`src/rtl/key_load_strobe_pkg.sv`:
```
// Shared definitions for the debounced key-load front end.
//   key_state_e             : debounce FSM states
//   DEBOUNCE_CYCLES_DEFAULT : stable-level window (10 ms at 50 MHz)
package key_load_strobe_pkg;

  typedef enum logic [1:0] {
    IDLE         = 2'd0,
    PRESS_WAIT   = 2'd1,
    HELD         = 2'd2,
    RELEASE_WAIT = 2'd3
  } key_state_e;

  localparam int unsigned DEBOUNCE_CYCLES_DEFAULT = 500000;

endpackage

```
`src/rtl/key_load_strobe_sync2.sv`:
```
// Two-flop synchronizer for a single asynchronous level.
//   i_clk   : destination clock
//   i_rst_n : async active-low reset, both flops load RST_VAL
//   i_d     : asynchronous input
//   o_q     : synchronized output (two cycles of latency)
module key_load_strobe_sync2 #(
  parameter logic RST_VAL = 1'b1
) (
  input  logic i_clk,
  input  logic i_rst_n,
  input  logic i_d,
  output logic o_q
);

  logic r_meta;
  logic r_sync;

  always_ff @(posedge i_clk or negedge i_rst_n) begin
    if (!i_rst_n) begin
      r_meta <= RST_VAL;
      r_sync <= RST_VAL;
    end else begin
      r_meta <= i_d;
      r_sync <= r_meta;
    end
  end

  assign o_q = r_sync;

endmodule

```
`src/rtl/key_load_strobe.sv`:
```
// Debounced press-to-load front end: one SW snapshot per physical key press,
// offered downstream over a valid/ready handshake.
//   Clock, Resetn : system clock, async active-low reset
//   KEY_n         : raw bouncing pushbutton, 0 = pressed
//   SW            : quasi-static switch word
//   Ready         : consumer accepts this cycle
//   Valid, Data   : pending snapshot and its flag
//   Load          : combinational transfer strobe (Valid && Ready)
//   Overrun       : sticky, a press landed on an unconsumed snapshot
//   Presses       : accepted press count, wraps
module key_load_strobe
  import key_load_strobe_pkg::*;
#(
  parameter int unsigned N               = 8,
  parameter int unsigned DEBOUNCE_CYCLES = DEBOUNCE_CYCLES_DEFAULT,
  parameter int unsigned CNT_W           = 8
) (
  input  logic             Clock,
  input  logic             Resetn,
  input  logic             KEY_n,
  input  logic [N-1:0]     SW,
  input  logic             Ready,
  output logic             Valid,
  output logic [N-1:0]     Data,
  output logic             Load,
  output logic             Overrun,
  output logic [CNT_W-1:0] Presses
);

  localparam int unsigned DB_W = (DEBOUNCE_CYCLES > 2) ? $clog2(DEBOUNCE_CYCLES) : 1;
  localparam logic [DB_W-1:0] DB_LAST = DB_W'(DEBOUNCE_CYCLES - 1);

  logic             w_key;
  logic [N-1:0]     r_sw;
  key_state_e       r_state;
  key_state_e       w_state_nxt;
  logic [DB_W-1:0]  r_cnt;
  logic [DB_W-1:0]  w_cnt_nxt;
  logic             w_accept;
  logic             w_load;
  logic             r_valid;
  logic [N-1:0]     r_data;
  logic             r_overrun;
  logic [CNT_W-1:0] r_presses;

  // Key synchronizer resets to released so reset never looks like a press
  key_load_strobe_sync2 #(.RST_VAL(1'b1)) u_key_sync (
    .i_clk   (Clock),
    .i_rst_n (Resetn),
    .i_d     (KEY_n),
    .o_q     (w_key)
  );

  // Single register stage on the switch word; snapshot source
  always_ff @(posedge Clock or negedge Resetn) begin
    if (!Resetn) r_sw <= '0;
    else         r_sw <= SW;
  end

  // FSM and debounce counter registers
  always_ff @(posedge Clock or negedge Resetn) begin
    if (!Resetn) begin
      r_state <= IDLE;
      r_cnt   <= '0;
    end else begin
      r_state <= w_state_nxt;
      r_cnt   <= w_cnt_nxt;
    end
  end

  // Next state; counter runs only in the wait states and clears on any level flip
  always_comb begin
    w_state_nxt = r_state;
    w_cnt_nxt   = '0;
    w_accept    = 1'b0;
    case (r_state)
      IDLE: begin
        if (!w_key) w_state_nxt = PRESS_WAIT;
      end
      PRESS_WAIT: begin
        if (w_key) begin
          w_state_nxt = IDLE;
        end else if (r_cnt == DB_LAST) begin
          w_state_nxt = HELD;
          w_accept    = 1'b1;
        end else begin
          w_cnt_nxt = r_cnt + DB_W'(1);
        end
      end
      HELD: begin
        if (w_key) w_state_nxt = RELEASE_WAIT;
      end
      RELEASE_WAIT: begin
        if (!w_key) begin
          w_state_nxt = HELD;
        end else if (r_cnt == DB_LAST) begin
          w_state_nxt = IDLE;
        end else begin
          w_cnt_nxt = r_cnt + DB_W'(1);
        end
      end
      default: w_state_nxt = IDLE;
    endcase
  end

  assign w_load = r_valid & Ready;

  // Snapshot / handshake; an acceptance coinciding with a transfer keeps Valid up
  always_ff @(posedge Clock or negedge Resetn) begin
    if (!Resetn) begin
      r_valid   <= 1'b0;
      r_data    <= '0;
      r_overrun <= 1'b0;
      r_presses <= '0;
    end else if (w_accept) begin
      r_valid   <= 1'b1;
      r_data    <= r_sw;
      r_presses <= r_presses + CNT_W'(1);
      if (r_valid && !Ready) r_overrun <= 1'b1;
    end else if (w_load) begin
      r_valid <= 1'b0;
    end
  end

  assign Valid   = r_valid;
  assign Data    = r_data;
  assign Load    = w_load;
  assign Overrun = r_overrun;
  assign Presses = r_presses;

endmodule
```
`config.mk`:
```
export PLATFORM = ihp-sg13g2
export DESIGN_NAME = key_load_strobe
export DESIGN_NICKNAME = d
export VERILOG_FILES = /design/src/rtl/key_load_strobe_pkg.sv /design/src/rtl/key_load_strobe_sync2.sv /design/src/rtl/key_load_strobe.sv
export SDC_FILE = /design/constraint.sdc
export NUM_CORES = 1
export LEC_CHECK = 0
export ABC_AREA = 1
export BUFFER_PORTS_ARGS = -buffer_cell sg13g2_buf_2
export CAP_MARGIN = 20
export CORE_MARGIN = 24
export CORE_UTILIZATION = 50
export DETAILED_ROUTE_END_ITERATION = 8
export PLACE_DENSITY = 0.83
export SLEW_MARGIN = 25
export SYNTH_ARGS = -nofsm -noshare
export SYNTH_HDL_FRONTEND = slang
export SYNTH_SLANG_ARGS = --single-unit
```
`constraint.sdc`:
```
create_clock -name Clock -period 3.7 [get_ports Clock]
set_clock_uncertainty 0.15 [all_clocks]
set_input_delay 0 -clock Clock [delete_from_list [all_inputs] [get_ports Clock]]
set_output_delay 0 -clock Clock [all_outputs]
set_load 0.1 [all_outputs]
```
`ihp-sg13g2_excerpts/config.mk`:
```
# Excerpt of ihp-sg13g2/config.mk
# A value set with ?= is a default, which the design's own settings replace.
export DONT_USE_CELLS += \
sg13g2_lgcp_1 \
sg13g2_sighold \
sg13g2_slgcp_1 \
sg13g2_dfrbp_2
export CORE_MARGIN ?= 17.5
export PLACE_DENSITY ?= 0.65
export MIN_ROUTING_LAYER    ?= Metal2
export MAX_ROUTING_LAYER    ?= Metal5
```
`ihp-sg13g2_excerpts/tech.lef`:
```
# Excerpt of ihp-sg13g2/lef/sg13g2_tech.lef
LAYER Metal1
  TYPE ROUTING ;
  DIRECTION HORIZONTAL ;
  PITCH 0.42 ;
  WIDTH 0.16 ;
END Metal1
LAYER Metal2
  TYPE ROUTING ;
  DIRECTION VERTICAL ;
  PITCH 0.48 ;
  WIDTH 0.20 ;
END Metal2
LAYER Metal3
  TYPE ROUTING ;
  DIRECTION HORIZONTAL ;
  PITCH 0.42 ;
  WIDTH 0.20 ;
END Metal3
LAYER Metal4
  TYPE ROUTING ;
  DIRECTION VERTICAL ;
  PITCH 0.48 ;
  WIDTH 0.20 ;
END Metal4
LAYER Metal5
  TYPE ROUTING ;
  DIRECTION HORIZONTAL ;
  PITCH 0.42 ;
  WIDTH 0.20 ;
END Metal5
# Excerpt of ihp-sg13g2/lef/sg13g2_stdcell.lef
SITE CoreSite
  CLASS CORE ;
  SIZE 0.48 BY 3.78 ;
END CoreSite
```
`ihp-sg13g2_excerpts/setRC.tcl`:
```
# Excerpt of ihp-sg13g2/setRC.tcl
# Resistance in kohm and capacitance in pF, per um of wire. Final timing uses extracted values instead.
set_layer_rc -layer Metal2 -resistance 2.53519E-03 -capacitance 1.69121E-04
set_layer_rc -layer Metal3 -resistance 1.54329E-03 -capacitance 1.82832E-04
set_layer_rc -layer Metal4 -resistance 6.31424E-04 -capacitance 1.66454E-04
set_layer_rc -layer Metal5 -resistance 6.84051E-04 -capacitance 8.57431E-05
set_wire_rc -signal -resistance 2.07259E-03 -capacitance 1.73072E-04
set_wire_rc -clock -resistance 2.48603E-03 -capacitance 1.44812E-04
```
`ihp-sg13g2_excerpts/cells.lib`:
```
/* Parts of the Liberty data used for synthesis and timing (excerpt, values as in the source).
   Cells: for some kinds of gate, the type with the most total area after synthesis of the first
   run. Some cells of the worst setup path after synthesis of the first run are included. Some of
   that path's arcs have their delay table, with only the index points near the path's slews and
   loads. Everything else is left out. */
/* ihp-sg13g2/lib/sg13g2_stdcell_typ_1p20V_25C.lib */
library (sg13g2_stdcell_typ_1p20V_25C) {
  delay_model : table_lookup;
  capacitive_load_unit (1,pf);
  leakage_power_unit : "1pW";
  time_unit : "1ns";
  voltage_unit : "1V";
  input_threshold_pct_fall : 50;
  input_threshold_pct_rise : 50;
  nom_temperature : 25;
  nom_voltage : 1.2;
  output_threshold_pct_fall : 50;
  output_threshold_pct_rise : 50;
  slew_lower_threshold_pct_fall : 20;
  slew_lower_threshold_pct_rise : 20;
  slew_upper_threshold_pct_fall : 80;
  slew_upper_threshold_pct_rise : 80;
  operating_conditions (sg13g2_stdcell_typ_1p20V_25C) {
    process : 1;
    temperature : 25;
    voltage : 1.2;
  }
  lu_table_template (TIMING_DELAY_7x7ds1) {
    variable_1 : input_net_transition;
    variable_2 : total_output_net_capacitance;
  }
  cell (sg13g2_dfrbpq_1) {
    area : 48.9888;
    cell_leakage_power : 510.516;
    pin (Q) {
      direction : "output";
      function : "IQ";
      max_capacitance : 0.3;
      timing () {
        related_pin : "CLK";
        timing_sense : non_unate;
        timing_type : rising_edge;
        cell_rise (TIMING_DELAY_7x7ds1) {
          index_1 ("0.0186, 0.0966");
          index_2 ("0.001, 0.0234, 0.039");
          values ( \
            "0.156312, 0.221556, 0.264872", \
            "0.193883, 0.259702, 0.303134" \
          );
        }
      }
    }
    pin (CLK) {
      direction : "input";
      capacitance : 0.00276968;
      rise_capacitance : 0.00296935;
      fall_capacitance : 0.00253673;
    }
    pin (D) {
      direction : "input";
      capacitance : 0.00141962;
      rise_capacitance : 0.00140953;
      fall_capacitance : 0.00142972;
    }
    pin (RESET_B) {
      direction : "input";
      capacitance : 0.00508666;
      rise_capacitance : 0.00509659;
      fall_capacitance : 0.00507838;
    }
    ff (IQ,IQN) {
      clear : "RESET_B'";
      clocked_on : "CLK";
      next_state : "D";
    }
  }
  cell (sg13g2_inv_1) {
    area : 5.4432;
    cell_leakage_power : 63.0032;
    pin (Y) {
      direction : "output";
      function : "!(A)";
      max_capacitance : 0.3;
    }
    pin (A) {
      direction : "input";
      capacitance : 0.00286745;
      rise_capacitance : 0.0029192;
      fall_capacitance : 0.00281571;
    }
  }
  cell (sg13g2_mux2_1) {
    area : 18.144;
    cell_leakage_power : 246.339;
    pin (X) {
      direction : "output";
      function : "(!S*A0)+(S*A1)";
      max_capacitance : 0.3;
    }
    pin (A0) {
      direction : "input";
      capacitance : 0.00278055;
      rise_capacitance : 0.00282301;
      fall_capacitance : 0.00273808;
    }
    pin (A1) {
      direction : "input";
      capacitance : 0.00288461;
      rise_capacitance : 0.0029269;
      fall_capacitance : 0.00284232;
    }
    pin (S) {
      direction : "input";
      capacitance : 0.00505031;
      rise_capacitance : 0.00509659;
      fall_capacitance : 0.00500403;
    }
  }
  cell (sg13g2_nand2_1) {
    area : 7.2576;
    cell_leakage_power : 81.2456;
    pin (Y) {
      direction : "output";
      function : "!(A*B)";
      max_capacitance : 0.3;
    }
    pin (A) {
      direction : "input";
      capacitance : 0.00288593;
      rise_capacitance : 0.00292764;
      fall_capacitance : 0.00284422;
    }
    pin (B) {
      direction : "input";
      capacitance : 0.00297812;
      rise_capacitance : 0.00309603;
      fall_capacitance : 0.0028602;
    }
  }
  cell (sg13g2_nand2_2) {
    area : 10.8864;
    pin (Y) {
      direction : "output";
      function : "!(A*B)";
      max_capacitance : 0.6;
      timing () {
        related_pin : "B";
        timing_sense : negative_unate;
        timing_type : combinational;
        cell_fall (TIMING_DELAY_7x7ds1) {
          index_1 ("0.0186, 0.0966");
          index_2 ("0.001, 0.0468");
          values ( \
            "0.0335398, 0.133185", \
            "0.0573555, 0.170153" \
          );
        }
      }
    }
    pin (A) {
      direction : "input";
      capacitance : 0.00559162;
      rise_capacitance : 0.00568422;
      fall_capacitance : 0.00549903;
    }
    pin (B) {
      direction : "input";
      capacitance : 0.00571313;
      rise_capacitance : 0.00595231;
      fall_capacitance : 0.00547395;
    }
  }
  cell (sg13g2_nor2_1) {
    area : 7.2576;
    cell_leakage_power : 82.9235;
    pin (Y) {
      direction : "output";
      function : "!(A+B)";
      max_capacitance : 0.3;
      timing () {
        related_pin : "B";
        timing_sense : negative_unate;
        timing_type : combinational;
        cell_rise (TIMING_DELAY_7x7ds1) {
          index_1 ("0.0186, 0.0966, 0.174, 0.3294, 0.6408");
          index_2 ("0.001, 0.0234");
          values ( \
            "0.0354437, 0.167884", \
            "0.0583183, 0.203188", \
            "0.0706742, 0.236449", \
            "0.0875366, 0.294866", \
            "0.110238, 0.382659" \
          );
        }
        cell_fall (TIMING_DELAY_7x7ds1) {
          index_1 ("0.0186, 0.0966");
          index_2 ("0.001, 0.0234");
          values ( \
            "0.0219387, 0.0737406", \
            "0.0431965, 0.119781" \
          );
        }
      }
    }
    pin (A) {
      direction : "input";
      capacitance : 0.00304068;
      rise_capacitance : 0.00301218;
      fall_capacitance : 0.00306918;
    }
    pin (B) {
      direction : "input";
      capacitance : 0.00291906;
      rise_capacitance : 0.00299277;
      fall_capacitance : 0.00284534;
    }
  }
}
```
# The excerpt's cells in the synthesized netlist of the first run
[synth_cells_by_type] lib_cell="dfrbpq_1" count=49 area_um2=2400.5
[synth_cells_by_type] lib_cell="nor2_1" count=24 area_um2=174.2
[synth_cells_by_type] lib_cell="mux2_1" count=9 area_um2=163.3
[synth_cells_by_type] lib_cell="inv_1" count=28 area_um2=152.4
[synth_cells_by_type] lib_cell="nand2_1" count=17 area_um2=123.4
[synth_cells_by_type] lib_cell="nand2_2" count=1 area_um2=10.9
[synth_cells_by_type] lib_cell="other types (15)" count=67 area_um2=700.4
[synth_cells_by_type] lib_cell="all cells" count=195 area_um2=3725.0

# Cell delays on the worst setup path before layout of the first run
# OpenSTA, ideal clock, no wires.
[synth_path_start] path_type="register to register" launch_clock_arrival_ns=0.0000
[synth_path_arcs] lib_cell="dfrbpq_1" arc="CLK->Q" edge_in_out="rise->rise" input_transition_ns=0.0000 fanout=3 load_cap_pF=0.0120 arc_delay_ns=0.1792
[synth_path_arcs] lib_cell="nand2_2" arc="B->Y" edge_in_out="rise->fall" input_transition_ns=0.0592 fanout=3 load_cap_pF=0.0111 arc_delay_ns=0.0693
[synth_path_arcs] lib_cell="nor3_2" arc="C->Y" edge_in_out="fall->rise" input_transition_ns=0.0495 fanout=4 load_cap_pF=0.0118 arc_delay_ns=0.1049
[synth_path_arcs] lib_cell="nand4_1" arc="A->Y" edge_in_out="rise->fall" input_transition_ns=0.1129 fanout=3 load_cap_pF=0.0111 arc_delay_ns=0.1722
[synth_path_arcs] lib_cell="nor3_2" arc="C->Y" edge_in_out="fall->rise" input_transition_ns=0.1647 fanout=4 load_cap_pF=0.0119 arc_delay_ns=0.1365
[synth_path_arcs] lib_cell="nand4_1" arc="A->Y" edge_in_out="rise->fall" input_transition_ns=0.1293 fanout=4 load_cap_pF=0.0136 arc_delay_ns=0.1996
[synth_path_arcs] lib_cell="nor2_1" arc="B->Y" edge_in_out="fall->rise" input_transition_ns=0.1922 fanout=3 load_cap_pF=0.0089 arc_delay_ns=0.1328
[synth_path_arcs] lib_cell="nand2_1" arc="A->Y" edge_in_out="rise->fall" input_transition_ns=0.1173 fanout=2 load_cap_pF=0.0057 arc_delay_ns=0.0811
[synth_path_arcs] lib_cell="nor2_1" arc="B->Y" edge_in_out="fall->rise" input_transition_ns=0.0612 fanout=2 load_cap_pF=0.0060 arc_delay_ns=0.0791
[synth_path_arcs] lib_cell="nor2_1" arc="B->Y" edge_in_out="rise->fall" input_transition_ns=0.0749 fanout=1 load_cap_pF=0.0028 arc_delay_ns=0.0430
[synth_path_arcs] lib_cell="nor3_1" arc="C->Y" edge_in_out="fall->rise" input_transition_ns=0.0282 fanout=1 load_cap_pF=0.0014 arc_delay_ns=0.0617
[synth_path_end] arrival_ns=1.2593 required_ns=3.4206 setup_slack_ns=2.1613

==> impl_metrics.toml, run 1 <==
[outcome]
outcome = "finished, final reports clean"

[synth]
mappedNetlistNets = 207
synth_top_cells_by_count = "49 x dfrbpq_1, 28 x inv_1, 24 x nor2_1"
synthDominantCellAreaShare_pct = 64.44
ys_seq_area_share_pct = 64.44
synth.cell_area_um2 = 3725
synth_top_area_cell = "dfrbpq_1"
post_synth_main_area_contributors = "dfrbpq_1 64%, nor2_1 4.7%, mux2_1 4.4%"
flip_flop_and_latch_count_after_synthesis = 49
postSynthAreaPerCell_um2 = 19.10
syn-instance-count = 195
ys.flop_type = "dfrbpq_1"
synthMostInstantiatedCell = "dfrbpq_1"
yosysWarnings = 1
synth.lib_cells_used.distinct = 21

[critical_path]
max_fo_critical_path = 5
r2r_slack_ps = 1930
crit-reg2reg-capture = "r_cnt[18]"
required_ps = 3650
worst-setup-path-type = "register to register"
worstSetupEndpointType = "register"
regToRegStartpoint = "r_cnt[0]"
rr_worst_depth = 9
cp.arrival_ps = 1730
startpoint_type = "register"

[floorplan]
ios = 31
design.core.area_um2 = 7145
die_area_um2 = 18040
rows = 22
taps = 0
dieWidth_um = 134.3
floorplan.die.height_um = 134.3
initial_util_pct = 52.13

[clock_tree]
clk_path_buf_depth = 2
cts_bufs_inserted = 9
clkLatencyLatePin_ps = 230
cts_tree = "done"
worst_setup_hold_path_clk_slew_ps = 40
cts_htree_levels = 3
post_cts_resize_count = 0
root_buffer = "buf_4"
cts.sink_count = 49

[global_route]
initial_antenna_violation_count = 0
grt_max_degree = 9
overflow = 0
grt_pass1_vias = 1486
grt_first_pass_wirelength_mm = 9.489
global_route.usage.total_pct = 4.779

[placed_design]
detailed_place_hpwl_mm = 4.326
port_buffers = 30
placed_cells = 233
finalWeightedCongestion = 0.4904

[route]
detailedRoute.firstIterationViolations = 106
metal4RoutedLength_um = 226
drt-total-wl_mm = 5.890
route.vias.total = 1499
routed_len_inst_um = 22.65
wl_metal3_mm = 2.296
metal2_length_mm = 3.367
viasPerCell = 5.765
detail_route.first_pass.iterations = 4
route.antenna.remaining_nets = 0
route.detailed.drc = 0

[timing]
finalSetupViolations = 0
timing.final.max_slew_violations = 0
setup_total_negative_slack_ps = 0
grt_setup_unrepaired = "false"
hold_violations = 0
max_clock_freq_mhz = 564.0
maxSlewHeadroom_pct = 90.82
layout_worst_path_cycle_share_pct = 47.92
worst_pin_slew_ps = 230.3
fanout_violations = 0
fin_crit_ps = 1773

[hold_path]
holdPathStages = 0
worst_hold_path.endpoint = "u_key_sync.o_q"
hp-class = "register to register"
hold_start = "u_key_sync.r_meta"

[cells_and_area]
instances_no_fill = 260
antenna_cells = 0
layout-drive-gt1-share_pct = 16.92
finish.net_count = 267
areaGrowthSynthToFinish_pct = 18.22
fin_util_pct = 61.63
final.fill_count = 332

[power]
vdd.ir_drop.worst_mv = 1.269
power.leakage_uw = 0.2013
power.density_nw_per_um2 = 215.3

[job]
maximum_capacitance_violations = 0
## routing by layer
metal / share of wire (%) / up-vias / GRT usage [%]
Metal1: - / 806 / -
Metal2: 57 / 657 / 13.51
Metal3: 39 / 36 / 6.460
Metal4: 3.8 / 0 / 0
Metal5: 0 / - / 0
## cell families after synthesis
logic type | share of synthesized area [%]
AO/OA/AOI/OAI | 1.948
XOR/XNOR | 3.117
AND/OR/NAND/NOR | 21.82
flip-flops | 64.44
buffers and inverters | 4.286
multiplexers | 4.384
## sequential cells by signal (all words and copies together), names as in the netlist
name               flops
r_cnt                 19
Data                   8
Presses                8
r_sw                   8
r_state                2
Overrun                1
Valid                  1
u_key_sync.o_q         1
u_key_sync.r_meta      1
## worst max-delay path: stages (launching register included)
cell,delay (ps)
dfrbpq_1,210
nand2_2,80
nor3_2,130
nand4_1,210
nor3_2,160
nand4_1,220
nor3_2,200
nand3_1,130
nand2_1,60
nor2b_1,100
## power by group
group | switching, µW | internal (µW) | total [µW]
clock network | 113 | 95.2 | 208
registers | 1.70 | 715 | 716
logic | 12.2 | 11.6 | 23.8
total | 126 | 821 | 948
## layout by cell type, fill, tap and decap left out, drive strengths merged
cell         netlist  final
a21oi              1      1
and2               4      4
and3               1      1
buf                1     48
dfrbpq            49     49
dlygate4sd3        0     11
inv               28     35
mux2               9      9
nand2             18     18
nand2b             1      1
nand3              8      8
nand4              8      8
nor2              24     24
nor2b              5      5
nor3              20     20
nor4               2      2
o21ai              7      7
or2                1      1
xnor2              5      5
xor2               3      3
## how the worst max path moves through the flow
stage | to | depth (start not counted) | startpoint
global placement | Presses[5] | 11 | r_cnt[0]
CTS | r_cnt[18] | 9 | r_cnt[0]
detailed placement | r_cnt[18] | 9 | r_cnt[0]
finish | r_cnt[18] | 9 | r_cnt[0]
global route | r_cnt[15] | 10 | r_cnt[0]
floorplan | r_cnt[15] | 10 | r_cnt[0]
## layout make-up
class	count	area (µm²)	share of cell area [%]
clock inverters	7	38.10	0.8653
flip-flops and latches	49	2400	54.51
repair buffers	50	517.1	11.74
inverters	28	152.4	3.461
clock buffers	9	130.6	2.967
multi-input cells	117	1165	26.45
## metrics by stage
step	setup slack (ps)	hold WS, ps	cell area (µm²)	total power (µW)
after floorplan	2161	-117.8	3725	729.4
after global placement	2024	-59.30	4055	741.3
after detailed placement	1963	-58.75	4055	742.3
after CTS	1918	48.32	4404	951.8
after global routing	1728	49.11	4404	977.1
final	1927	46.77	4404	948.1
## repair_timing
item | 4_1_cts | 5_1_grt
setup buffers | 0 | 0
hold buffers | 11 | 0
hold endpoints to repair | 15 | 0
Power figures use the tool's default switching activity.
==> run 2, diff against run 1 <==
==> constraint.sdc (replaced) <==
create_clock -name Clock -period 1.8 [get_ports Clock]
set_clock_uncertainty 0.15 [all_clocks]
set_input_delay 0 -clock Clock [delete_from_list [all_inputs] [get_ports Clock]]
set_output_delay 0 -clock Clock [all_outputs]
set_load 0.1 [all_outputs]
==> run 2 against run 1 <==
Effect of this change: final area grew 2.8%; setup slack lost 1800 ps; first-iteration DRC count shrank 2.8%; wire length grew 2.4%; maximum frequency grew 4.4%; flip-flop and latch count is the same.
==> impl_metrics.toml, run 2 (synthesis gave the netlist of run 1 again) <==
[floorplan]
dieWidth_um = 134.3
floorplan.die.height_um = 134.3
taps = 0
rows = 22
design.core.area_um2 = 7145
initial_util_pct = 52.13
ios = 31
die_area_um2 = 18040

[route]
route.detailed.drc = 0
routed_len_inst_um = 21.84
route.antenna.remaining_nets = 0
detailedRoute.firstIterationViolations = 103
drt-total-wl_mm = 6.029
detail_route.first_pass.iterations = 4
viasPerCell = 5.605
route.vias.total = 1547

[clock_tree]
clk_path_buf_depth = 2
clkLatencyLatePin_ps = 230
cts.sink_count = 49
cts_bufs_inserted = 9
cts_tree = "done"
worst_setup_hold_path_clk_slew_ps = 50
cts_htree_levels = 3
root_buffer = "buf_4"

[critical_path]
beginning_of_the_critical_path = "r_cnt[1]"
required_ps = 1760
worstSetupEndpointType = "register"
cp.arrival_ps = 1650
worst-setup-path-type = "register to register"
regToRegStartpoint = "r_cnt[1]"
max_fo_critical_path = 4
startpoint_type = "register"

[timing]
fanout_violations = 0
worst_pin_slew_ps = 220.4
finalSetupViolations = 0
max_clock_freq_mhz = 588.6
timing.final.max_slew_violations = 0
hold_violations = 0
fin_crit_ps = 1699
layout_worst_path_cycle_share_pct = 94.38
maxSlewHeadroom_pct = 91.21

[global_route]
initial_antenna_violation_count = 0
overflow = 0
grt_first_pass_wirelength_mm = 9.612
grt_max_degree = 9
grt_pass1_vias = 1564
global_route.usage.total_pct = 4.853

[cells_and_area]
post-route-cell-area_um2 = 4525
fin_util_pct = 63.33
antenna_cells = 0
areaGrowthSynthToFinish_pct = 21.48
final.fill_count = 337
registers.top_by_ff_count = "r_cnt"
finish.net_count = 283
largest_reg_flops = 19
final_cell_mix = "48 x dfrbpq_1, 35 x inv_1, 32 x buf_2"
layout-drive-gt1-share_pct = 17.03
most_frequent_standard_cell_in_the_layout_excluding_fill_and_tap_cells = "dfrbpq_1"

[outcome]
outcome = "finished, final reports clean"

[placed_design]
finalWeightedCongestion = 0.5016
placed_cell_area_um2 = 4084
detailed_place_hpwl_mm = 4.518
port_buffers = 30

[hold_path]
hold_start = "u_key_sync.r_meta"
hp-class = "register to register"

[power]
power.density_nw_per_um2 = 430.9
vdd.ir_drop.worst_mv = 3.520
power.leakage_uw = 0.1925

[job]
maximum_capacitance_violations = 0
run 2: changes by cell type in the layout (fill, tap and decap cells not counted), sizes merged:
| cell | delta |
|---|---|
| buf | +16 |
run 2: worst max-delay path: stages (launching register included):
cell,delay [ps]
dfrbpq_1,200
nand2_2,70
nor3_2,150
nand2_1,120
inv_1,100
nand4_1,120
inv_1,60
nand3_1,110
nor3_2,150
nand3_1,130
nor2b_1,100
xnor2_1,100
run 2: worst paths after layout:
kind                                  endpoint  slack [ps]  cells past startpoint
worst max-delay path                Presses[5]         100                     11
worst min register to register  u_key_sync.o_q          50                      0
min in group asynchronous           Presses[7]         190                      2
worst max register to register      Presses[5]         100                     11
worst min-delay path            u_key_sync.o_q          50                      0
max in group asynchronous            r_cnt[18]         790                      4
run 2: area by class of cell:
type | instances | area [µm²] | share of cell area [%]
clock buffers | 9 | 130.6 | 2.887
clock inverters | 7 | 38.10 | 0.8420
inverters | 28 | 152.4 | 3.368
multi-input cells | 117 | 1165 | 25.74
flip-flops and latches | 49 | 2402 | 53.09
repair buffers | 66 | 636.9 | 14.07
run 2: routing by layer:
metal	global-route usage (%)	share of wire [%]	wire (µm)
Metal5	0	0	0
Metal4	0.1297	2.3	139
Metal3	7.354	42	2528
Metal2	12.55	56	3362
run 2: metrics by stage:
stage / hold slack, ps / std cells / total power, µW / setup slack (ps) / TNS (ps)
after floorplan: -117.8 / 195 / 1499 / 261.3 / 0
after global placement: -59.09 / 237 / 1525 / 181.4 / 0
after detailed placement: -58.80 / 237 / 1527 / 40.92 / 0
after CTS: 58.11 / 264 / 1964 / 33.02 / 0
after global routing: 54.25 / 276 / 2009 / -26.69 / -72.93
final: 53.89 / 276 / 1950 / 101.2 / 0
run 2: repair_timing:
action	in CTS	in global routing
gates resized for setup	0	1
endpoints found under the hold margin	13	0
setup buffers	0	12
hold buffers	11	0
setup endpoints to repair	0	6
run 2: where the power goes:
group          switching, µW  internal, µW
clock                    231           196
sequential              3.61          1470
combinational           25.5          24.7
